## src/rtl/i2s2_tx.sv

```systemverilog
// i2s2_tx: I2S transmitter for the I2S2 PMOD DAC path.
// Accepts stereo sample pairs on a valid/ready interface into a single
// holding register, loads them into the frame registers at each frame start
// (count 511->0) and shifts them out MSB first with the I2S one-bit delay.
// Clocks: mclk = clk, sclk = count[2] (clk/8), lrck = count[8] (clk/512).
//
// Handshake: a pair is transferred on any rising clk edge where
// s_valid && s_ready. s_ready is high exactly while the holding register is
// empty. While s_ready is low, s_left/s_right/s_valid are ignored.
module i2s2_tx #(
   parameter int DATA_WIDTH      = 24,
   parameter bit UNDERRUN_REPEAT = 1'b0
) (
   input  logic                  clk,
   input  logic                  rst,
   input  logic [DATA_WIDTH-1:0] s_left,
   input  logic [DATA_WIDTH-1:0] s_right,
   input  logic                  s_valid,
   output logic                  s_ready,
   output logic                  tx_mclk,
   output logic                  tx_lrck,
   output logic                  tx_sclk,
   output logic                  tx_data,
   output logic                  underrun,
   output logic [15:0]           underrun_cnt
);

   logic [8:0]            r_count;
   logic                  r_hold_full;
   logic [DATA_WIDTH-1:0] r_hold_l;
   logic [DATA_WIDTH-1:0] r_hold_r;
   logic [DATA_WIDTH-1:0] r_frame_l;
   logic [DATA_WIDTH-1:0] r_frame_r;
   logic                  r_tx_data;
   logic                  r_underrun;
   logic [15:0]           r_underrun_cnt;

   logic [8:0]            w_count_next;
   logic                  w_frame_start;
   logic                  w_accept;
   logic                  w_bit_edge;
   logic [4:0]            w_slot;
   logic [DATA_WIDTH-1:0] w_word;
   logic                  w_bit;

   assign w_count_next  = r_count + 9'd1;
   assign w_frame_start = (r_count == 9'd511);
   assign w_accept      = s_valid & ~r_hold_full;
   // sclk falling edge: count[2:0] wraps 7->0
   assign w_bit_edge    = (r_count[2:0] == 3'd7);

   // Free-running 9-bit timing counter, wraps 511->0.
   always_ff @(posedge clk) begin
      if (rst) begin
         r_count <= 9'd0;
      end else begin
         r_count <= w_count_next;
      end
   end

   // Holding register, frame load at frame start, and underrun tracking.
   // Accept and frame-load never coincide: accept needs the hold empty,
   // a load needs it full, so a pair arriving on the frame start edge
   // simply lands in the hold and plays in the next frame.
   always_ff @(posedge clk) begin
      if (rst) begin
         r_hold_full    <= 1'b0;
         r_hold_l       <= '0;
         r_hold_r       <= '0;
         r_frame_l      <= '0;
         r_frame_r      <= '0;
         r_underrun     <= 1'b0;
         r_underrun_cnt <= 16'd0;
      end else begin
         r_underrun <= 1'b0;
         if (w_accept) begin
            r_hold_full <= 1'b1;
            r_hold_l    <= s_left;
            r_hold_r    <= s_right;
         end
         if (w_frame_start) begin
            if (r_hold_full) begin
               r_frame_l   <= r_hold_l;
               r_frame_r   <= r_hold_r;
               r_hold_full <= 1'b0;
            end else begin
               r_underrun <= 1'b1;
               if (r_underrun_cnt != 16'hFFFF) begin
                  r_underrun_cnt <= r_underrun_cnt + 16'd1;
               end
               if (!UNDERRUN_REPEAT) begin
                  r_frame_l <= '0;
                  r_frame_r <= '0;
               end
            end
         end
      end
   end

   // Pick the bit for the slot/channel about to start: slot 0 is the
   // one-bit delay, slots 1..DATA_WIDTH carry MSB..LSB, the rest pad with 0.
   always_comb begin
      w_slot = w_count_next[7:3];
      w_word = w_count_next[8] ? r_frame_r : r_frame_l;
      w_bit  = 1'b0;
      for (int i = 0; i < DATA_WIDTH; i++) begin
         if (int'(w_slot) == DATA_WIDTH - i) begin
            w_bit = w_word[i];
         end
      end
   end

   // Serial data register, updated only on the sclk falling edge.
   always_ff @(posedge clk) begin
      if (rst) begin
         r_tx_data <= 1'b0;
      end else if (w_bit_edge) begin
         r_tx_data <= w_bit;
      end
   end

   assign s_ready      = ~r_hold_full;
   assign tx_mclk      = clk;
   assign tx_lrck      = r_count[8];
   assign tx_sclk      = r_count[2];
   assign tx_data      = r_tx_data;
   assign underrun     = r_underrun;
   assign underrun_cnt = r_underrun_cnt;

endmodule

```

## config.mk

```make
export PLATFORM = ihp-sg13g2
export DESIGN_NAME = i2s2_tx
export DESIGN_NICKNAME = d
export VERILOG_FILES = /design/src/rtl/i2s2_tx.sv
export SDC_FILE = /design/constraint.sdc
export NUM_CORES = 1
export LEC_CHECK = 0
export BUFFER_PORTS_ARGS = -buffer_cell sg13g2_buf_2
export CAP_MARGIN = 20
export CORE_MARGIN = 30
export CORE_UTILIZATION = 50
export CTS_CLUSTER_DIAMETER = 150
export DETAILED_ROUTE_END_ITERATION = 8
export GPL_ROUTABILITY_DRIVEN = 0
export PLACE_DENSITY = 0.72
export SLEW_MARGIN = 10
export SYNTH_ARGS = -nofsm -noshare
export SYNTH_HDL_FRONTEND = slang
export SYNTH_SLANG_ARGS = --single-unit
```

## constraint.sdc

```tcl
create_clock -name clk -period 2 [get_ports clk]
set_input_delay 0.1 -clock clk [delete_from_list [all_inputs] [get_ports clk]]
set_output_delay 0.1 -clock clk [all_outputs]
set_load 0.02 [all_outputs]
```

* Word level (Yosys, flattened, before mapping)
Index checks and enable logic that the tools add are counted.
** Storage, ports and cells
- Register bits after elaboration :: 124
- Output and inout port bits :: 22
- Word-level logic and storage cells :: 74
** Operators by class
- Add/subtract/negate cells :: 2
- Equality and inequality tests :: 27
- Multiplexer cells :: 31
- Bitwise operators :: 3
- Reductions and logical operators :: 2
** Operators by type and width (number)
- == test 5 bit (second input constant) :: 16
- two-way mux 24 bit :: 3
- two-way mux 1 bit :: 28
- == test 5 x 4 -> 1 bit (second input constant) :: 5
- adder 16 x 1 -> 16 bit (second input constant) :: 1
- != test 16 bit (second input constant) :: 1
- == test 5 x 3 -> 1 bit (second input constant) :: 2
- adder 9 x 1 -> 9 bit (second input constant) :: 1
- == test 9 bit (second input constant) :: 1
- == test 5 x 2 -> 1 bit (second input constant) :: 1
- == test 3 bit (second input constant) :: 1
- AND reduction 3 bit :: 1
- inverter 1 bit :: 2
- OR reduction 2 bit :: 1
- bitwise AND 1 bit :: 1

* Depth between registers and ports, before layout
Gate-level depths: netlist of run 1.
- Word-level depth :: 26
- Gate-level depth with buffers :: 10
- Mapped depth without buffers :: 7

==> results of run 1 <==
==> placed cells by master, fill, tap and decap left out, types with 7 or more instances in the layout <==
cell type and instances:
nand3_1 63, dfrbpq_1 124, buf_1 62, nor3_1 7
inv_1 16, o21ai_1 9, tiehi 124, buf_2 77
dlygate4sd3_1 48, a21oi_1 100, a22oi_1 9, mux2_1 11
buf_8 34, xor2_1 14, a221oi_1 9, nor2_1 32
buf_16 16, and2_1 9, nand4_1 8, nand2_1 160
xnor2_1 8
==> kinds of logic after synthesis <==
group | after synthesis
and+or+nand+nor | 305
AOI/OAI and AO/OA | 128
DFF | 124
buffers and inverters | 70
xor gates and xnor gates | 22
muxes | 12
other | 1
==> worst max-delay path, delay by kind of cell, from the launching register on <==
kind            cells  cell delay [ns]
simple gates        5             0.88
buf+inv             2             0.32
flops               1             0.22
compound gates      1             0.12
xor+xnor            1             0.11
==> power by group <==
part,internal (mW),switching (mW)
sequential,3.44,0.0239
clock,2.39,0.952
combinational,0.119,0.141
total,5.94,1.12
==> metal layers <==
layer   global-route usage, %  up-vias  wire, um
Metal3                   10.3      152      9070
Metal4                  0.257        3       912
Metal5                      0        -        10
Metal2                   19.0     2387     12700
Metal1                      -     2841         -
==> area by class of cell <==
class | instances | area (um2) | area share, %
flip-flops and latches | 124 | 6070 | 41.0
repair buffers | 187 | 1950 | 13.2
tie cells | 124 | 900 | 6.07
clock buffers | 51 | 1520 | 10.3
inverters | 13 | 70.8 | 0.477
clock inverters | 3 | 16.3 | 0.110
multi-input cells | 467 | 4290 | 28.9
==> sequential cells by signal, indices dropped and copies added (netlist names) <==
register,cells
r_hold_full,1
tx_data,1
r_frame_l,24
r_frame_r,24
underrun,1
r_hold_l,24
underrun_cnt,16
r_count,9
r_hold_r,24
==> stage by stage <==
step	power [mW]	cells	instance area [um2]	worst slack (ns)
2_1_floorplan	3.62	785	11800	0.525
5_1_grt	7.24	969	14800	0.0699
4_1_cts	7.08	969	14800	0.215
3_3_place_gp	3.70	868	12500	0.336
6_report	7.06	969	14800	0.217
3_5_place_dp	3.71	868	12500	0.243
==> path summary, 6_finish.rpt <==
kind	startpoint	endpoint	cells past startpoint
hold reg to reg	r_frame_l[9]	r_frame_l[9]	2
setup / recovery	r_count[2]	underrun_cnt[4]	9
setup reg to reg	r_count[2]	underrun_cnt[4]	9
hold / removal	rst	underrun	3
==> results.md, run 1 <==
- Most frequent cell after synthesis: nand2_1
- Post-layout util: 68.3%
- Syn Area/Cell: 16.5 um2
- Hpwl dp: 17.0 mm
- Total routed wirelength: 22.7 mm
- Share of layout cells above drive strength 1: 13.4%
- Core area: 21700 um2
- Fin. Hold Viols: 0
- Post-synthesis xor/xnor area fraction: 2.92%
- Crit path capture type: register
- Max-cap viol count: 0
- Die height: 208 um
- Total GRT Usage: 7.16%
- Pin count of the biggest net entering global routing: 17
- Routed via count: 5383
- LEAKAGE: 534 nW
- Simple-Gate Fraction of Synth Area: 22.9%
- Worst endpoint required time: 2.25 ns
- Unrepaired setup endpoints after global routing: false
- Input/output buffers: 72
- Finish-stage setup viols: 0
- Initial antenna violation count: 0
- Synthesized cell area: 10900 um2
- Drt drc: 0
- Mux contribution to synthesized area: 2.17%
- Startpoint Class: register
- DR WL/cell: 23.5 um
- Max VDD drop: 6.70 mV
- Cell breakdown of the critical path: nand3_1 -> or4_1 -> nand2b_2 -> a21oi_2 -> buf_1 -> buf_1 -> nand3_1 -> xor2_1 -> nor2_1
- Antenna-violating nets left: 0
- Post-synthesis compound-gate area fraction: 11.3%
- Setup CP Type: reg2reg
- Htree depth: 5
- Cts repair resizes: 0
- Remaining Overflow, GRT: 0
- FF+latch count, synth: 124
- CTS tree: done
- Die area: 43200 um2
- Top cells by area, synth: dfrbpq_1 (56%), nand2_1 (11%), a21oi_1 (8.3%)
- Drt initial violations: 348
- Detailed Routing Iterations Pass 1: 6
- Final min period: 1.78 ns
- Post-CTS Setup Inserts: 0
- Hold crit path type: in2reg
- Power per cell area: 476 nW/um2
- Setup TNS: 0 ns
- Hold slack: 0.0774 ns
- TritonCTS Buffers: 49
- Rows: 39
- FILL cells: 1012
- Ant diodes: 0
- Status: complete, but fails checks
- First-pass GRT wire length: 35.7 mm
- Top post-synthesis cells by count: nand2_1 (160), dfrbpq_1 (124), a21oi_1 (100)
- Final worst-path cycle share: 89.2%
- Prevailing post-synth register cell: dfrbpq_1
- Max-fanout violation count: 1
- Critical Path Max Stage Delay: 0.37 ns
- Synth cell types: 30
- YS warnings: 1
- Register area share after synthesis: 55.5%
- Area growth syn-to-layout: 35.5%
- I/O Pins: 73
- Critical path peak fanout: 8
- Fin Clk Skew: 0.0164 ns
- Nets: 1018
- R2R setup slack: 0.22 ns
- Largest family of logic cells by synthesized area: simple AND/OR/NAND/NOR gates
- Failing checks: max-fanout violations
- # Taps: 0
- Vias in the first global route: 5560
- Area leader, netlist: dfrbpq_1
- Post-CTS Hold Fix Bufs: 48
- Post-Synthesis Cells: 662
- Relative slew slack: 87.3%
- Synth top area share: 55.5%
- Worst Path Arrival: 2.04 ns
- Die width: 208 um
- Actual slew at the worst max-slew pin: 0.320 ns
- Slowest CP cell: or4_1
- Vias/cell: 5.56
- Clk buf depth: 3
- Starting Density: 50.4%
- CTS clk-pin slew, worst paths: 0.02 ns
- Worst-Skew Late Latency: 0.38 ns
- Clk root buf: buf_8
- Slew Limit Fails: 0
- Max Clock Freq: 561 MHz
Power figures use the tool's default switching activity.
==> inputs of run 2 (changes only) <==
Settings changed: CTS_CLUSTER_DIAMETER 150 to not set, CTS_CLUSTER_SIZE set to 5.
Clock period 2 ns to 2.1 ns, I/O delays scaled along.
==> results.md, run 2 (same netlist as run 1, synthesis figures left out) <==
- Starting Density: 50.4% (unchanged)
- Finish-stage setup viols: 0 (unchanged)
- Placed cells: 867 (was 868)
- Seq. cell area: 6070 um2 (unchanged)
- Hold crit path type: in2reg (unchanged)
- P_sw: 1.06 mW (was 1.12 mW)
- Ant diodes: 0 (unchanged)
- Initial antenna violation count: 0 (unchanged)
- Drt initial violations: 320 (was 348)
- Htree depth: 5 (unchanged)
- Post-CTS Setup Inserts: 0 (unchanged)
- Unrepaired setup endpoints after global routing: false (unchanged)
- Setup TNS: 0 ns (unchanged)
- Fin Clk Skew: 0.00310 ns (was 0.0164 ns)
- Clk pwr share: 47.2% (was 47.3%)
- Cts repair resizes: 0 (unchanged)
- Switching part of the total: 15.8% (about the same)
- First-pass GRT wire length: 36.1 mm (was 35.7 mm)
- Max-fanout violation count: 1 (unchanged)
- Clk root buf: buf_8 (unchanged)
- Max Clock Freq: 528 MHz (was 561 MHz)
- Cell breakdown of the critical path: nand3_1 -> nor3_1 -> xnor2_1 -> buf_1 -> mux2_1 -> a21oi_1 -> and4_1 -> a221oi_1 (was nand3_1 -> or4_1 -> nand2b_2 -> a21oi_2 -> buf_1 -> buf_1 -> nand3_1 -> xor2_1 -> nor2_1)
- Critical Path Max Stage Delay: 0.28 ns (was 0.37 ns)
- Max VDD drop: 6.80 mV (was 6.70 mV)
- Worst Path Arrival: 2.13 ns (was 2.04 ns)
- Wl on Metal2: 13.0 mm (was 12.7 mm)
- DR WL Metal3: 9.09 mm (was 9.07 mm)
- # Taps: 0 (unchanged)
- Crit path capture type: register (unchanged)
- Hold slack: 0.0681 ns (was 0.0774 ns)
- Internal power: 5.66 mW (was 5.94 mW)
- TritonCTS Buffers: 49 (unchanged)
- Detailed Routing Iterations Pass 1: 5 (was 6)
- Startpoint Class: register (unchanged)
- Clk buf depth: 3 (unchanged)
- Logic pwr share: 3.7% (about the same)
- Routed via count: 5347 (was 5383)
- Pin count of the biggest net entering global routing: 17 (unchanged)
- Input/output buffers: 72 (unchanged)
- Relative slew slack: 81.9% (was 87.3%)
- Drt drc: 0 (unchanged)
- Vias in the first global route: 5531 (was 5560)
- FILL cells: 1010 (was 1012)
- Remaining Overflow, GRT: 0 (unchanged)
- DR WL/cell: 23.9 um (was 23.5 um)
- Nets: 1020 (was 1018)
- Hpwl dp: 17.0 mm (about the same)
- Register share of total power: 49.0% (about the same)
- Antenna-violating nets left: 0 (unchanged)
- Rows: 39 (unchanged)
- Share of layout cells above drive strength 1: 13.1% (was 13.4%)
- Final min period: 1.89 ns (was 1.78 ns)
- Die width: 208 um (unchanged)
- Total routed wirelength: 23.2 mm (was 22.7 mm)
- Setup CP Type: reg2reg (unchanged)
- Vias/cell: 5.51 (was 5.56)
- Total GRT Usage: 7.29% (was 7.16%)
- Core area: 21700 um2 (unchanged)
- CTS clk-pin slew, worst paths: 0.02 ns (about the same)
- Routed wl Metal4: 1.12 mm (was 912 um)
- Power per cell area: 453 nW/um2 (was 476 nW/um2)
- Post-layout util: 68.4% (was 68.3%)
- Area occupied by multi-input gates: 4290 um2 (unchanged)
- Worst endpoint required time: 2.33 ns (was 2.25 ns)
- LEAKAGE: 535 nW (was 534 nW)
- Fin. Hold Viols: 0 (unchanged)
- Slew Limit Fails: 0 (unchanged)
- Worst-Skew Late Latency: 0.37 ns (was 0.38 ns)
- Most common cell after layout, fill and taps aside: nand2_1 (unchanged)
- CTS tree: done (unchanged)
- Critical path peak fanout: 8 (unchanged)
- Status: complete, but fails checks (unchanged)
- Cell Count, Final, Fillers Out: 971 (was 969)
- Die height: 208 um (unchanged)
- Max-cap viol count: 0 (unchanged)
- I/O Pins: 73 (unchanged)
- Actual slew at the worst max-slew pin: 0.454 ns (was 0.320 ns)
- Final worst-path cycle share: 90.1% (was 89.2%)
- Most frequent cells in the layout: nand2_1 (160), dfrbpq_1 (124), tiehi (124) (unchanged)
- Area growth syn-to-layout: 35.8% (was 35.5%)
- Slowest CP cell: xnor2_1 (was or4_1)
- Die area: 43200 um2 (unchanged)
- Failing checks: max-fanout violations (unchanged)
## run 2: cell types whose count changed in the layout (fill, tap and decap cells not counted)
cell           before  now
buf_1              62   64
buf_2              77   75
buf_4               1    0
dlygate4sd3_1      48   51
## run 2: power groups by stage
| stage | combinational [mW] | clock, mW | sequential, mW |
|---|---|---|---|
| 6_report | 0.252 | 3.18 | 3.30 |
| 5_1_grt | 0.280 | 3.32 | 3.30 |
| 4_1_cts | 0.245 | 3.20 | 3.30 |
| 3_5_place_dp | 0.186 | 0.0233 | 3.32 |
| 3_3_place_gp | 0.179 | 0.0233 | 3.32 |
| 2_1_floorplan | 0.114 | 0.0195 | 3.31 |
## run 2: worst max-delay path: cells and delay by family (launching register included)
family          cells  cell delay, ns
xor+xnor            1            0.28
compound gates      2            0.14
flops               1            0.22
simple gates        3            0.64
mux                 1            0.21
buf+inv             1            0.26
## run 2: metal layers
layer / global-route usage [%] / part of all wire (%)
Metal2: 19.1 / 56
Metal5: 0 / 0.13
Metal3: 10.5 / 39
Metal4: 0.524 / 4.8
## run 2: repair_timing
| action | 4_1_cts | 5_1_grt |
|---|---|---|
| hold buffers | 51 | 0 |
| setup endpoints to repair | 0 | 0 |
| endpoints found under the hold margin | 48 | 0 |
## run 2: layout make-up
cell class	count	share of cell area [%]
timing repair buffer	189	13.4
multi-input combinational	467	28.9
sequential	124	40.9
clock inverter	3	0.110
clock buffer	51	10.2
inverter	13	0.476
tie	124	6.06
## run 2: worst paths after layout
path,from,endpoint,slack [ns],depth (start not counted)
worst min register to register,r_frame_l[4],r_frame_l[4],0.29,2
worst min-delay path,rst,underrun,0.07,3
worst max-delay path,r_count[0],tx_data,0.21,8
worst max register to register,r_count[0],tx_data,0.21,8
## run 2: through the flow
step                total power [mW]  setup WS (ns)  cell area [um2]
detailed placement              3.53          0.254            12500
floorplan                       3.44          0.625            11800
global placement                3.52          0.350            12500
CTS                             6.75          0.244            14900
global route                    6.90          0.114            14900
finish                          6.73          0.208            14900
==> inputs of run 3 (changes only) <==
Settings changed: ABC_AREA set to 1.
==> results.md, run 3 <==
- CP delay by family, top: simple AND/OR/NAND/NOR gates (unchanged)
- Status: complete, but fails checks (unchanged)
- Final min period: 1.86 ns (was 1.89 ns)
- Setup CP Type: reg2reg (unchanged)
- Area growth syn-to-layout: 35.9% (was 35.8%)
- Pin count of the biggest net entering global routing: 17 (unchanged)
- I/O Pins: 73 (unchanged)
- Ant diodes: 0 (unchanged)
- Slew Limit Fails: 0 (unchanged)
- Vias/cell: 5.38 (was 5.51)
- Top cells by area, synth: dfrbpq_1 (54%), a21oi_1 (8.5%), nor2_1 (5.3%) (was dfrbpq_1 (56%), nand2_1 (11%), a21oi_1 (8.3%))
- Mux contribution to synthesized area: 0% (was 2.17%)
- Starting Density: 50.8% (was 50.4%)
- Remaining Overflow, GRT: 0 (unchanged)
- Logic pwr share: 3.9% (was 3.7%)
- Slowest CP cell: dfrbpq_1 (was xnor2_1)
- Cell Count, Final, Fillers Out: 1033 (was 971)
- Initial antenna violation count: 0 (unchanged)
- Top post-synthesis cells by count: dfrbpq_1 (124), a21oi_1 (104), nor2_1 (81) (was nand2_1 (160), dfrbpq_1 (124), a21oi_1 (100))
- Actual slew at the worst max-slew pin: 0.315 ns (was 0.454 ns)
- Vias in the first global route: 5718 (was 5531)
- Internal power: 5.68 mW (was 5.66 mW)
- Final worst-path cycle share: 88.5% (was 90.1%)
- Routed via count: 5555 (was 5347)
- Crit path capture type: register (unchanged)
- Htree depth: 5 (unchanged)
- Max-fanout violation count: 1 (unchanged)
- Worst-Skew Late Latency: 0.37 ns (about the same)
- FF+latch count, synth: 124 (unchanged)
- Rows: 39 (unchanged)
- Max Clock Freq: 538 MHz (was 528 MHz)
- Antenna-violating nets left: 0 (unchanged)
- CTS clk-pin slew, worst paths: 0.02 ns (about the same)
- Core area: 21900 um2 (was 21700 um2)
- Max VDD drop: 6.97 mV (was 6.80 mV)
- Power per cell area: 446 nW/um2 (was 453 nW/um2)
- Area leader, netlist: dfrbpq_1 (unchanged)
- Setup TNS: 0 ns (unchanged)
- Fin Clk Skew: 0.00450 ns (was 0.00310 ns)
- Drt initial violations: 268 (was 320)
- Routed wl Metal4: 449 um (was 1.12 mm)
- Clk root buf: buf_8 (unchanged)
- P_sw: 1.07 mW (was 1.06 mW)
- Synth cell types: 28 (was 30)
- Register area share after synthesis: 54.5% (was 55.5%)
- Die height: 209 um (was 208 um)
- Worst Path Arrival: 2.09 ns (was 2.13 ns)
- Switching part of the total: 15.9% (was 15.8%)
- Critical Path Max Stage Delay: 0.22 ns (was 0.28 ns)
- Hold slack: 0.104 ns (was 0.0681 ns)
- Worst endpoint required time: 2.33 ns (about the same)
- Startpoint Class: register (unchanged)
- Finish-stage setup viols: 0 (unchanged)
- Clk pwr share: 46.9% (was 47.2%)
- # Taps: 0 (unchanged)
- Syn Area/Cell: 15.7 um2 (was 16.5 um2)
- Hpwl dp: 17.1 mm (was 17.0 mm)
- Max-cap viol count: 0 (unchanged)
- Wl on Metal2: 13.0 mm (about the same)
- Simple-Gate Fraction of Synth Area: 21.6% (was 22.9%)
- Input/output buffers: 72 (unchanged)
- Post-synthesis compound-gate area fraction: 14.9% (was 11.3%)
- CTS tree: done (unchanged)
- Register share of total power: 49.2% (was 49.0%)
- Detailed Routing Iterations Pass 1: 5 (unchanged)
- Largest family of logic cells by synthesized area: simple AND/OR/NAND/NOR gates (unchanged)
- Share of layout cells above drive strength 1: 16.8% (was 13.1%)
- Fin. Hold Viols: 0 (unchanged)
- Most frequent cell after synthesis: dfrbpq_1 (was nand2_1)
- Hold crit path type: in2reg (unchanged)
- Critical path peak fanout: 7 (was 8)
- YS warnings: 1 (unchanged)
- Pwr Total: 6.75 mW (was 6.73 mW)
- TritonCTS Buffers: 49 (unchanged)
- Post-Synthesis Cells: 712 (was 662)
- DR WL Metal3: 9.37 mm (was 9.09 mm)
- DR WL/cell: 22.1 um (was 23.9 um)
- Nets: 1082 (was 1020)
- Placed cells: 930 (was 867)
- Post-layout util: 69.1% (was 68.4%)
- Relative slew slack: 87.5% (was 81.9%)
- Die area: 43800 um2 (was 43200 um2)
- Cell breakdown of the critical path: nand3_1 -> nor2b_2 -> nand2_2 -> nor2b_2 -> nand2_2 -> nor2b_2 -> nand2_2 -> nor2b_2 -> nand2_2 -> nor3_2 -> nand4_1 -> nand2_2 -> buf_1 -> nand2_1 -> a21oi_1 (was nand3_1 -> nor3_1 -> xnor2_1 -> buf_1 -> mux2_1 -> a21oi_1 -> and4_1 -> a221oi_1)
- Unrepaired setup endpoints after global routing: false (unchanged)
- Synthesized cell area: 11200 um2 (was 10900 um2)
- First-pass GRT wire length: 36.3 mm (was 36.1 mm)
- Post-synthesis xor/xnor area fraction: 1.56% (was 2.92%)
- CP Buf/Inv Count: 1 (unchanged)
- Synth top area share: 54.5% (was 55.5%)
- Prevailing post-synth register cell: dfrbpq_1 (unchanged)
- Cts repair resizes: 0 (unchanged)
- Clk buf depth: 3 (unchanged)
- Failing checks: max-fanout violations (unchanged)
- Die width: 209 um (was 208 um)
- Most frequent cells in the layout: dfrbpq_1 (124), tiehi (124), a21oi_1 (104) (was nand2_1 (160), dfrbpq_1 (124), tiehi (124))
- Total routed wirelength: 22.8 mm (was 23.2 mm)
- Drt drc: 0 (unchanged)
- LEAKAGE: 528 nW (was 535 nW)
- Most frequent CP cell: nand2_2
- Total GRT Usage: 6.94% (was 7.29%)
==> run 3: cell types whose count changed in the layout (fill, tap and decap cells not counted), sizes merged, moves of 14 or more <==
cell | previous run | this run
nand3 | 63 | 42
nand2 | 160 | 58
nor3 | 7 | 56
o21ai | 9 | 57
a21oi | 101 | 115
inv | 16 | 79
nor2 | 32 | 84
==> run 3: repair_timing <==
action	in CTS	in global routing
endpoints found under the hold margin	50	0
endpoints found under the setup margin	0	6
setup buffers	0	1
hold buffers	49	0
==> run 3: cells by family (layout without fill, tap and decap cells) <==
family | count (synthesis) | in the layout
buffers and inverters | 124 | 322
and+or+nand+nor | 275 | 275
AOI/OAI and AO/OA | 176 | 176
DFF | 124 | 124
xor gates and xnor gates | 12 | 12
other | 1 | 124
==> run 3: power by group through the flow <==
stage	Sequential (mW)	Combinational [mW]	Clock [mW]
2_1_floorplan	3.34	0.124	0.0195
3_3_place_gp	3.35	0.191	0.0233
3_5_place_dp	3.35	0.199	0.0233
4_1_cts	3.32	0.255	3.19
5_1_grt	3.33	0.295	3.32
6_report	3.32	0.263	3.17
==> run 3: worst min-delay path: stages <==
cell and delay (ns):
buf_2 0.06, nand2_1 0.16, a21oi_1 0.10
==> run 3: cell type report <==
type / instances / area, um2
sequential: 124 / 6070
timing repair buffer: 192 / 1990
fill: 1045 / 6780
tie: 124 / 900
multi-input combinational: 463 / 4240
clock inverter: 3 / 16.3
inverter: 76 / 415
clock buffer: 51 / 1520
==> run 3: final timing paths <==
check	cells past startpoint	slack (ns)	start	endpoint
setup reg to reg	15	0.24	underrun_cnt[2]	underrun_cnt[2]
hold reg to reg	2	0.29	r_hold_l[7]	r_hold_l[7]
setup / recovery	15	0.24	underrun_cnt[2]	underrun_cnt[2]
hold / removal	3	0.10	s_valid	r_hold_r[19]
==> run 3: stage by stage <==
stage | area [um2] | setup slack, ns
global route | 15200 | 0.0307
floorplan | 12000 | 0.476
global placement | 12800 | 0.313
detailed placement | 12800 | 0.171
finish | 15200 | 0.241
CTS | 15100 | 0.160
==> run 3: layer usage <==
| layer | track usage, % | share of wire (%) |
|---|---|---|
| Metal4 | 0.0788 | 2.0 |
| Metal2 | 18.0 | 57 |
| Metal5 | 0 | 0.0088 |
| Metal3 | 10.5 | 41 |
